[src/rtl/block_stats_buffer.sv]
// Buffers one pixel block and computes its mean and variance.
// Then replays the block in order, together with the block stats.
//
// Ports:
//   clk, rst_n         clock, synchronous active-low reset
//   in_valid, in_data  pixel input stream
//   in_ready           high while accepting pixels
//   blocks_per_frame   blocks per frame, latched at each block start
//   stats_ready        pulse on the first replay cycle
//   mean_of_block      block mean
//   variance_of_block  block variance
//   data_out           replayed pixel
//   data_out_valid     data_out is valid
//   frame_last         high during replay of a frame's last block
module block_stats_buffer #(
  parameter int DATA_WIDTH    = 8,
  parameter int TOTAL_SAMPLES = 64
) (
  input  logic                    clk,
  input  logic                    rst_n,
  input  logic                    in_valid,
  input  logic [DATA_WIDTH-1:0]   in_data,
  output logic                    in_ready,
  input  logic [31:0]             blocks_per_frame,
  output logic                    stats_ready,
  output logic [2*DATA_WIDTH-1:0] mean_of_block,
  output logic [2*DATA_WIDTH-1:0] variance_of_block,
  output logic [DATA_WIDTH-1:0]   data_out,
  output logic                    data_out_valid,
  output logic                    frame_last
);

  localparam int LG = $clog2(TOTAL_SAMPLES);
  localparam int SW = DATA_WIDTH + LG;
  localparam int QW = 2 * DATA_WIDTH + LG;
  localparam int OW = 2 * DATA_WIDTH;
  localparam logic [LG-1:0] LAST = LG'(TOTAL_SAMPLES - 1);

  typedef enum logic [1:0] {
    ACCUM,
    FINALIZE,
    REPLAY
  } state_t;

  state_t                state;
  logic [LG-1:0]         wr_cnt;
  logic [LG-1:0]         rd_cnt;
  logic [LG-1:0]         rd_nxt;
  logic [SW-1:0]         sum;
  logic [QW-1:0]         sumsq;
  logic [31:0]           blk_cnt;
  logic [31:0]           bpf_q;
  logic [31:0]           bpf_eff;
  logic                  accept;
  logic                  last_blk;
  logic [DATA_WIDTH-1:0] mean_w;
  logic [OW-1:0]         msq_w;
  logic [OW-1:0]         avgsq_w;
  logic [OW-1:0]         sq_w;
  logic [DATA_WIDTH-1:0] mem [TOTAL_SAMPLES];

  assign in_ready = (state == ACCUM);
  assign accept   = in_valid && in_ready;
  assign rd_nxt   = rd_cnt + LG'(1);
  assign sq_w     = OW'(in_data) * OW'(in_data);
  assign mean_w   = DATA_WIDTH'(sum >> LG);
  assign msq_w    = OW'(mean_w) * OW'(mean_w);
  assign avgsq_w  = OW'(sumsq >> LG);
  // a frame of zero blocks is treated as one block per frame
  assign bpf_eff  = (blocks_per_frame == 32'd0) ?
                    32'd1 : blocks_per_frame;
  assign last_blk = (blk_cnt >= bpf_q - 32'd1);

  always_ff @(posedge clk) begin
    if (accept) mem[wr_cnt] <= in_data;
  end

  always_ff @(posedge clk) begin
    if (!rst_n) begin
      state             <= ACCUM;
      wr_cnt            <= '0;
      rd_cnt            <= '0;
      sum               <= '0;
      sumsq             <= '0;
      blk_cnt           <= '0;
      bpf_q             <= 32'd1;
      stats_ready       <= 1'b0;
      data_out_valid    <= 1'b0;
      frame_last        <= 1'b0;
      data_out          <= '0;
      mean_of_block     <= '0;
      variance_of_block <= '0;
    end else begin
      unique case (state)
        ACCUM: begin
          if (accept) begin
            sum    <= sum + SW'(in_data);
            sumsq  <= sumsq + QW'(sq_w);
            wr_cnt <= wr_cnt + LG'(1);
            if (wr_cnt == '0) bpf_q <= bpf_eff;
            if (wr_cnt == LAST) state <= FINALIZE;
          end
        end
        FINALIZE: begin
          mean_of_block     <= OW'(mean_w);
          variance_of_block <= avgsq_w - msq_w;
          data_out          <= mem[0];
          data_out_valid    <= 1'b1;
          stats_ready       <= 1'b1;
          frame_last        <= last_blk;
          blk_cnt           <= last_blk ? 32'd0 : blk_cnt + 32'd1;
          sum               <= '0;
          sumsq             <= '0;
          wr_cnt            <= '0;
          rd_cnt            <= '0;
          state             <= REPLAY;
        end
        REPLAY: begin
          stats_ready <= 1'b0;
          if (rd_cnt == LAST) begin
            data_out_valid <= 1'b0;
            frame_last     <= 1'b0;
            state          <= ACCUM;
          end else begin
            rd_cnt   <= rd_nxt;
            data_out <= mem[rd_nxt];
          end
        end
        default: state <= ACCUM;
      endcase
    end
  end

endmodule

[config.mk]
export PLATFORM = ihp-sg13g2
export DESIGN_NAME = block_stats_buffer
export DESIGN_NICKNAME = d
export VERILOG_FILES = /design/src/rtl/block_stats_buffer.sv
export SDC_FILE = /design/constraint.sdc
export NUM_CORES = 1
export LEC_CHECK = 0
export ABC_AREA = 1
export BUFFER_PORTS_ARGS = -buffer_cell sg13g2_buf_2
export CORE_MARGIN = 20
export CORE_UTILIZATION = 50
export CTS_BUF_LIST = sg13g2_buf_4
export DETAILED_ROUTE_END_ITERATION = 10
export PLACE_DENSITY = 0.75
export SLEW_MARGIN = 20
export SYNTH_ARGS = -nofsm -noshare
export SYNTH_HDL_FRONTEND = slang
export SYNTH_SLANG_ARGS = --single-unit
[constraint.sdc]
create_clock -name clk -period 3.53 [get_ports clk]
set_clock_uncertainty 0.05 [all_clocks]
set_input_delay 0.5295 -clock clk [delete_from_list [all_inputs] [get_ports clk]]
set_output_delay 0.5295 -clock clk [all_outputs]
set_load 0.02 [all_outputs]
==> run summary, run 1 <==
Post-Syn Area -> 63,700 um^2
Post-Layout Inst Area -> 72,600 um^2
Final Hold Viols -> 0
Sw frac -> 19.9%
VDD IR max -> 5.94 mV
Fmax achieved -> 301 MHz
Status -> complete, but fails checks
Core area -> 125,000 um^2
Area Growth Syn to Fin -> 14.0%
Total Power -> 16.2 mW
Vias in the first global route -> 30,500
Rows -> 93
GR Layer Usage Metal4 -> 0.289%
RSZ-0062 raised after global routing -> true
Share of the synthesized area in the top cell type -> 50.9%
Tap cell count -> 0
Failing checks -> max-fanout violations
Initial DRC count -> 1,801
Internal cell power -> 13.0 mW
Pwr/cell area -> 223 nW/um^2
Avg Inst Size Synth -> 14.8 um^2
Initial Utilization -> 50.8%
Critical path's slowest cell -> dfrbpq_2
Ranking of synthesized cells by area -> dfrbpq_1, nand2_1, o21ai_1, buf_1, a22oi_1
Register area share after synthesis -> 50.9%
Worst-Skew Late Latency -> 610 ps
Top-Level Pins -> 87
CTS tree -> done
Fill count -> 6,934
Psw -> 3.22 mW
Cell count after synthesis -> 4,297
Slew HR -> 70.7%
Most frequent CP cell -> nand2_2
CP required -> 3950 ps
Largest net degree at the start of global routing -> 17
DRT Pass-1 Iters -> 5
CP startpoint kind -> flip-flop
First-pass GRT wire length -> 199,000 um
Data arrival, critical path -> 3750 ps
Pre-CTS WS -> -109 ps
WS Path Type -> flip-flop to flip-flop
CTS H-tree depth -> 5
Max-cap violation count -> 0
Initial antenna violation count -> 1
Clock share of power -> 23.9%
Synth Flop Type -> dfrbpq_1
Largest stage delay, worst path -> 200 ps
Sequential share of power -> 64.6%
Clock buffer count from CTS -> 165
Global route total overflow -> 0
Top post-synthesis cells by count -> nand2_1, o21ai_1, dfrbpq_1
Vias per Instance -> 5.80
Cell taking the most area after synthesis -> dfrbpq_1
Num Clock Sinks -> 661
Setup-failing EPs final -> 0
Final period util -> 94.2%
All-Layer GR Usage -> 10.3%
Logic gate share of total power -> 11.5%
CP endpoint kind -> flip-flop
Antenna diode count -> 0
HPWL Detailed -> 99,300 um
Worst-Margin Slew -> 735 ps
Nets@finish -> 5,331
Seq cells post-synth -> 661
Port buffer count -> 78
Die Width -> 397 um
Crit Path Max Fanout -> 8
Routed len/inst -> 24.1 um
Setup WS post-layout -> 205 ps
Reg clk slew, reported paths -> 50 ps
Share of cells above drive strength 1 -> 7.05%
DIE HEIGHT -> 397 um
Final worst path period need -> 3320 ps
Via count -> 31,000
Number of remaining DRC errors -> 0
Most frequent cell after synthesis -> nand2_1
Placed instance area -> 69,400 um^2
Reg-to-reg setup timing slack -> 210 ps
Clock Tree Buf Depth -> 4
RePlAce Congestion -> 0.499
Max-fanout violation count -> 1
Slew Limit Fails -> 0
Setup Total Neg Slack -> 0 ps
Post-DRT Antenna Nets -> 0
Total Routed Length -> 129,000 um
Gr busiest metal -> Metal2
Clock Tree Root -> buf_4
Leak -> 3570 nW
Yosys warns -> 1
Library cells used by synthesis -> 35
Grt Metal2 use -> 24.8%
Die area -> 157,000 um^2
Worst min-delay path category -> input port to flip-flop
GR Util Metal3 -> 16.9%
==> layout make-up <==
type	count	area, um^2	area share (%)
clock inverters	47	305	0.420
inverters	242	1330	1.83
multi-input cells	3006	26900	37.1
tie cells	669	4860	6.69
clock buffers	177	2570	3.54
repair buffers	543	4230	5.83
flip-flops and latches	661	32400	44.6
==> worst max-delay path, delay by kind of cell (launching register included) <==
family | cells | cell delay, ps
buffers and inverters | 5 | 440
DFF | 1 | 200
and+or+nand+nor | 23 | 2330
xor gates and xnor gates | 1 | 140
AOI/OAI and AO/OA | 1 | 50
==> cell families (layout without fill, tap and decap cells) <==
group,Yosys count,after routing,share of synthesized area [%]
AOI/OAI and AO/OA,1183,1183,17.9
xor gates and xnor gates,149,149,3.40
buffers and inverters,628,1009,6.90
DFF,661,661,50.9
other,2,669,0.0228
and+or+nand+nor,1674,1674,20.9
==> through the flow <==
step	hold WS (ps)	util [%]	std cells
3_3_place_gp	227	55.3	5094
3_5_place_dp	230	55.3	5094
4_1_cts	37.6	57.6	5320
6_report	105	57.9	5345
5_1_grt	-3.20	57.9	5345
2_1_floorplan	212	-	4964
==> per-layer routing <==
| layer | vias to the layer above | wire length (um) |
|---|---|---|
| Metal5 | - | 65 |
| Metal4 | 8 | 5730 |
| Metal3 | 743 | 57600 |
| Metal2 | 14000 | 65400 |
| Metal1 | 16200 | - |
==> flip-flops by register name, summed over array words and instances (netlist names) <==
register	count
state	2
rd_cnt	6
frame_last	1
sumsq	22
blk_cnt	32
variance_of_block	16
mem	512
sum	14
stats_ready	1
data_out_valid	1
bpf_q	32
wr_cnt	6
data_out	8
mean_of_block	8
==> path summary, 6_finish.rpt <==
path                             start               end  depth (start not counted)
setup / recovery              bpf_q[1]       blk_cnt[10]                         30
hold / removal    blocks_per_frame[16]         bpf_q[16]                          3
setup reg to reg              bpf_q[1]       blk_cnt[10]                         30
hold reg to reg       mean_of_block[4]  mean_of_block[4]                          2
==> cell usage in the layout (no fill, tap or decap), drive strengths merged, types with 7 or more instances in the layout <==
master and n:
a21o 31, a21oi 261, a221oi 9, a22oi 198
and2 21, buf 719, dfrbpq 661, inv 289
nand2 1081, nand2b 46, nand3 205, nand3b 18
nand4 48, nor2 149, nor2b 43, nor3 44
nor4 10, o21ai 684, or2 7, tiehi 661
tielo 8, xnor2 115, xor2 34
==> power groups by stage <==
stage	clock [mW]	combinational [mW]	sequential (mW)
final	3.86	1.86	10.5
after detailed placement	0	1.83	10.6
after CTS	3.85	1.84	10.5
after global routing	4.18	2.11	10.5
after floorplan	0	1.51	10.5
after global placement	0	1.79	10.6
==> repair_timing <==
| action | CTS | global route |
|---|---|---|
| endpoints found under the setup margin | 11 | 34 |
| endpoints found under the hold margin | 0 | 1 |
| hold buffers | 0 | 1 |
| resized for setup | 2 | 19 |
| pin swaps | 3 | 19 |
| setup buffers | 2 | 24 |
(Power assumes the default switching activity.)
==> run 2, diff against run 1 <==
--- a/config.mk
+++ b/config.mk
@@ -7,11 +7,12 @@
 export LEC_CHECK = 0
 export ABC_AREA = 1
 export BUFFER_PORTS_ARGS = -buffer_cell sg13g2_buf_2
+export CAP_MARGIN = 10
 export CORE_MARGIN = 20
 export CORE_UTILIZATION = 50
 export CTS_BUF_LIST = sg13g2_buf_4
 export DETAILED_ROUTE_END_ITERATION = 10
-export PLACE_DENSITY = 0.75
+export PLACE_DENSITY = 0.68
 export SLEW_MARGIN = 20
 export SYNTH_ARGS = -nofsm -noshare
 export SYNTH_HDL_FRONTEND = slang
==> run 2 against run 1 <==
The run still ends with max-fanout violations unresolved. Via count fell by 0.50%. Clock power barely moved. Critical path depth fell by 1. Maximum frequency fell by 5.3%. First-iteration DRC count fell by 14%. Non-clock buffer count rose by 5. Critical path type unchanged. Highest routed layer unchanged.
==> run summary, run 2 (synthesis results as in run 1) <==
Initial Utilization -> 50.8%
Largest net degree at the start of global routing -> 17
Top flop regs -> mem (512), blk_cnt (32), bpf_q (32)
Max-cap violation count -> 0
Clock Tree Buf Depth -> 4
Largest register FFs -> 512
Global route total overflow -> 0
Final period util -> 99.4%
Antenna diode count -> 0
Top-Level Pins -> 87
Placed instance area -> 69,300 um^2
Tap cell count -> 0
Number of remaining DRC errors -> 0
Status -> complete, but fails checks
Total Routed Length -> 132,000 um
Commonest non-fill, non-tap cell in the layout -> nand2_1
RSZ-0062 raised after global routing -> true
Rows -> 93
Post-Layout Inst Area -> 72,800 um^2
DR WL Metal4 -> 3700 um
Setup-failing EPs final -> 0
Final Hold Viols -> 0
Top Family by Delay on Critical Path -> simple AND/OR/NAND/NOR gates
Share of cells above drive strength 1 -> 7.00%
WS Path Type -> flip-flop to flip-flop
Routed len/inst -> 24.6 um
CP required -> 3950 ps
Post-DRT Antenna Nets -> 0
Area Growth Syn to Fin -> 14.3%
Final worst path period need -> 3510 ps
CP endpoint kind -> flip-flop
CTS H-tree depth -> 5
Largest stage delay, worst path -> 200 ps
Slew Limit Fails -> 0
Most frequent CP cell -> nand2_2
Critical path's slowest cell -> dfrbpq_2
Total Power -> 16.2 mW
Crit Path Max Fanout -> 8
Die Width -> 397 um
Most flop-heavy register -> mem
Num Clock Sinks -> 661
Failing checks -> max-fanout violations
Most frequent cells in the layout -> nand2_1, o21ai_1, tiehi
Core area -> 125,000 um^2
WP buf/inv -> 4
Leak -> 3550 nW
Port buffer count -> 78
Vias in the first global route -> 30,900
Via count -> 30,900
CTS tree -> done
VDD IR max -> 7.77 mV
HPWL Detailed -> 101,000 um
CP startpoint kind -> flip-flop
Vias per Instance -> 5.76
DIE HEIGHT -> 397 um
Metal2 wire length -> 68,900 um
Reg clk slew, reported paths -> 40 ps
Initial antenna violation count -> 1
Data arrival, critical path -> 3930 ps
Pwr/cell area -> 223 nW/um^2
DRT Pass-1 Iters -> 5
Clock buffer count from CTS -> 170
Finished Core Util -> 58.0%
First-pass GRT wire length -> 205,000 um
Nets@finish -> 5,341
Clock Tree Root -> buf_4
Max-fanout violation count -> 1
Slew HR -> 68.3%
Worst-Margin Slew -> 795 ps
Detail Route Metal3 WL -> 59,200 um
Fmax achieved -> 285 MHz
Worst min-delay path category -> input port to flip-flop
Die area -> 157,000 um^2
Worst-Skew Late Latency -> 600 ps
RePlAce Congestion -> 0.501
Initial DRC count -> 1,548
All-Layer GR Usage -> 10.7%
## run 2: cell type report
| class | count | area [um^2] |
|---|---|---|
| tie | 669 | 4860 |
| clock buffer | 177 | 2570 |
| clock inverter | 54 | 332 |
| fill | 6992 | 52600 |
| inverter | 242 | 1320 |
| timing repair buffer | 548 | 4400 |
| multi-input combinational | 3006 | 26900 |
| sequential | 661 | 32400 |
## run 2: metal layers
layer | part of all wire (%) | vias up | GRT usage (%)
Metal1 | - | 16200 | -
Metal2 | 52 | 14000 | 25.6
Metal3 | 45 | 578 | 17.7
Metal4 | 2.8 | 4 | 0.165
Metal5 | 0.045 | - | 0
## run 2: timing repair
| action | CTS | global route |
|---|---|---|
| hold buffers | 0 | 17 |
| pin swaps | 0 | 20 |
| resized for setup | 3 | 16 |
| hold endpoints to repair | 0 | 17 |
| endpoints found under the setup margin | 10 | 34 |
| setup buffers | 0 | 23 |
## run 2: power breakdown
part           total [mW]  internal (mW)  switching, mW
clock network        3.85           1.90           1.95
logic                1.88          0.713           1.17
registers            10.5           10.4          0.103
## run 2: per-stage QoR
stage / hold WS [ps] / setup TNS [ps] / worst slack [ps] / std cells
global route: 1.90 / -8770 / -305 / 5357
CTS: 20.1 / 0 / 0.500 / 5318
finish: 109 / 0 / 19.4 / 5357
global placement: 225 / 0 / 110 / 5087
detailed placement: 229 / -33.7 / -22.2 / 5087
floorplan: 212 / 0 / 481 / 4964
## run 2: final timing paths
path	start	end	slack [ps]	depth (start not counted)
worst max-delay path	bpf_q[1]	blk_cnt[23]	20	29
worst min-delay path	blocks_per_frame[9]	bpf_q[9]	110	3
worst max register to register	bpf_q[1]	blk_cnt[23]	20	29
worst min register to register	variance_of_block[8]	variance_of_block[8]	240	2
## run 2: tightest hold or removal path: cells and delay by family
kind	cells	cell delay, ps
compound gates	2	130
buf+inv	1	60
==> run 3, diff against run 2 <==
--- a/config.mk
+++ b/config.mk
@@ -8,7 +8,7 @@
 export ABC_AREA = 1
 export BUFFER_PORTS_ARGS = -buffer_cell sg13g2_buf_2
 export CAP_MARGIN = 10
-export CORE_MARGIN = 20
+export CORE_MARGIN = 22
 export CORE_UTILIZATION = 50
 export CTS_BUF_LIST = sg13g2_buf_4
 export DETAILED_ROUTE_END_ITERATION = 10
==> run 3 against run 2 <==
The run still ends with max-fanout violations unresolved. Global-route usage decreased by 0.20 points. Setup slack improved by 160 ps. Sequential share of layout area increased by 0.074 points. Wire length decreased by 0.49%. Power about the same. Die area increased by 2.0%. Critical endpoint is now blk_cnt[28]. Largest cell class unchanged.
==> run summary, run 3 (synthesis results as in run 1) <==
CP required -> 3950 ps
Slew HR -> 70.8%
WP buf/inv -> 4
Initial antenna violation count -> 0
Crit Path Max Fanout -> 8
Number of instances in the placed design -> 5,078
Pwr/cell area -> 223 nW/um^2
Largest stage delay, worst path -> 200 ps
Top flop regs -> mem (512), blk_cnt (32), bpf_q (32)
Share of cells above drive strength 1 -> 6.90%
Vias per Instance -> 5.78
Final Hold Viols -> 0
Clock Tree Buf Depth -> 4
DR WL Metal4 -> 5100 um
Largest net degree at the start of global routing -> 17
Core area -> 127,000 um^2
Global route total overflow -> 0
Post-DRT Antenna Nets -> 0
Final worst path period need -> 3350 ps
Final period util -> 95.0%
Pre-CTS WS -> -41.7 ps
Setup-failing EPs final -> 0
Top-Level Pins -> 87
CP endpoint kind -> flip-flop
Reg-to-reg setup timing slack -> 180 ps
Port buffer count -> 78
Reg clk slew, reported paths -> 50 ps
CTS H-tree depth -> 5
CTS tree -> done
Finished Core Util -> 57.3%
Via count -> 31,000
Rows -> 94
Die area -> 161,000 um^2
Routed len/inst -> 24.5 um
Commonest non-fill, non-tap cell in the layout -> nand2_1
Total Routed Length -> 131,000 um
Fmax achieved -> 298 MHz
Detail Route Metal3 WL -> 58,700 um
Most frequent cells in the layout -> nand2_1, o21ai_1, tiehi
All-Layer GR Usage -> 10.5%
Die Width -> 401 um
Initial Utilization -> 50.2%
Fill count -> 7,064
Initial DRC count -> 1,641
Max-fanout violation count -> 1
First-pass GRT wire length -> 203,000 um
R2R depth -> 29
Largest register FFs -> 512
Area Growth Syn to Fin -> 14.1%
Setup WS post-layout -> 177 ps
FF-to-FF End -> blk_cnt[28]
Clock buffer count from CTS -> 168
RSZ-0062 raised after global routing -> true
RR Startpoint -> bpf_q[1]
RePlAce Congestion -> 0.476
CP startpoint kind -> flip-flop
Clock Tree Root -> buf_4
Tap cell count -> 0
Antenna diode count -> 0
Nets@finish -> 5,331
WS Path Type -> flip-flop to flip-flop
Failing checks -> max-fanout violations
Vias in the first global route -> 30,700
Most frequent CP cell -> nand2_2
Top Family by Delay on Critical Path -> simple AND/OR/NAND/NOR gates
VDD IR max -> 16.2 mV
Worst-Skew Late Latency -> 620 ps
Worst-Margin Slew -> 731 ps
DRT Pass-1 Iters -> 7
Critical path's slowest cell -> dfrbpq_2
Worst min-delay path category -> input port to flip-flop
Slew Limit Fails -> 0
WHS -> 96.0 ps
Metal2 wire length -> 67,300 um
HPWL Detailed -> 100,000 um
Max-cap violation count -> 0
DIE HEIGHT -> 401 um
CP Capture Point -> blk_cnt[28]
Data arrival, critical path -> 3770 ps
Critical path depth -> 29
Worst Setup SP -> bpf_q[1]
Num Clock Sinks -> 661
Final Non-Filler Cells -> 5,351
Number of remaining DRC errors -> 0
Status -> complete, but fails checks
Most flop-heavy register -> mem
Leak -> 3650 nW
==> run 3: worst min-delay path by stage <==
stage,startpoint,endpoint,slack (ps),cells after the start
6_report,blocks_per_frame[6],bpf_q[6],100,3
5_1_grt,blocks_per_frame[7],bpf_q[7],2,3
4_1_cts,blocks_per_frame[19],bpf_q[19],20,3
3_5_place_dp,mem[62][7],mem[62][7],230,2
3_3_place_gp,mem[35][7],mem[35][7],230,2
2_1_floorplan,sum[0],sum[0],210,1
==> run 3: final cells by class <==
cell class | instances | area (um^2) | area share (%)
timing repair buffer | 540 | 4260 | 5.86
tie | 669 | 4860 | 6.68
multi-input combinational | 3006 | 26900 | 37.0
clock buffer | 177 | 2570 | 3.54
sequential | 661 | 32400 | 44.6
inverter | 242 | 1320 | 1.82
clock inverter | 56 | 348 | 0.480
==> run 3: what timing repair did <==
action / in CTS / in global routing
pin swaps: 1 / 20
setup buffers: 1 / 25
hold endpoints to repair: 0 / 14
hold buffers: 0 / 14
setup endpoints to repair: 20 / 33
gates resized for setup: 3 / 15
==> run 3: metrics by stage <==
stage / TNS [ps] / area (um^2) / total power [mW]
after floorplan: 0 / 68500 / 12.0
after global placement: 0 / 69200 / 12.4
after detailed placement: -85.1 / 69200 / 12.4
after CTS: 0 / 72200 / 16.2
after global routing: -2490 / 72600 / 16.8
final: 0 / 72600 / 16.2
==> run 3: power breakdown <==
| part | switching [mW] | internal [mW] |
|---|---|---|
| Clock | 1.96 | 1.90 |
| Sequential | 0.102 | 10.4 |
| Combinational | 1.15 | 0.710 |
| Total | 3.21 | 13.0 |
==> run 3: tightest hold or removal path, stage by stage <==
cell	delay, ps
buf_2	70
o21ai_1	90
a21oi_1	30
==> run 3: per-layer routing <==
metal / GRT usage (%) / part of all wire (%)
Metal2: 25.2 / 51
Metal3: 17.4 / 45
Metal4: 0.155 / 3.9
Metal5: 0 / 0.043
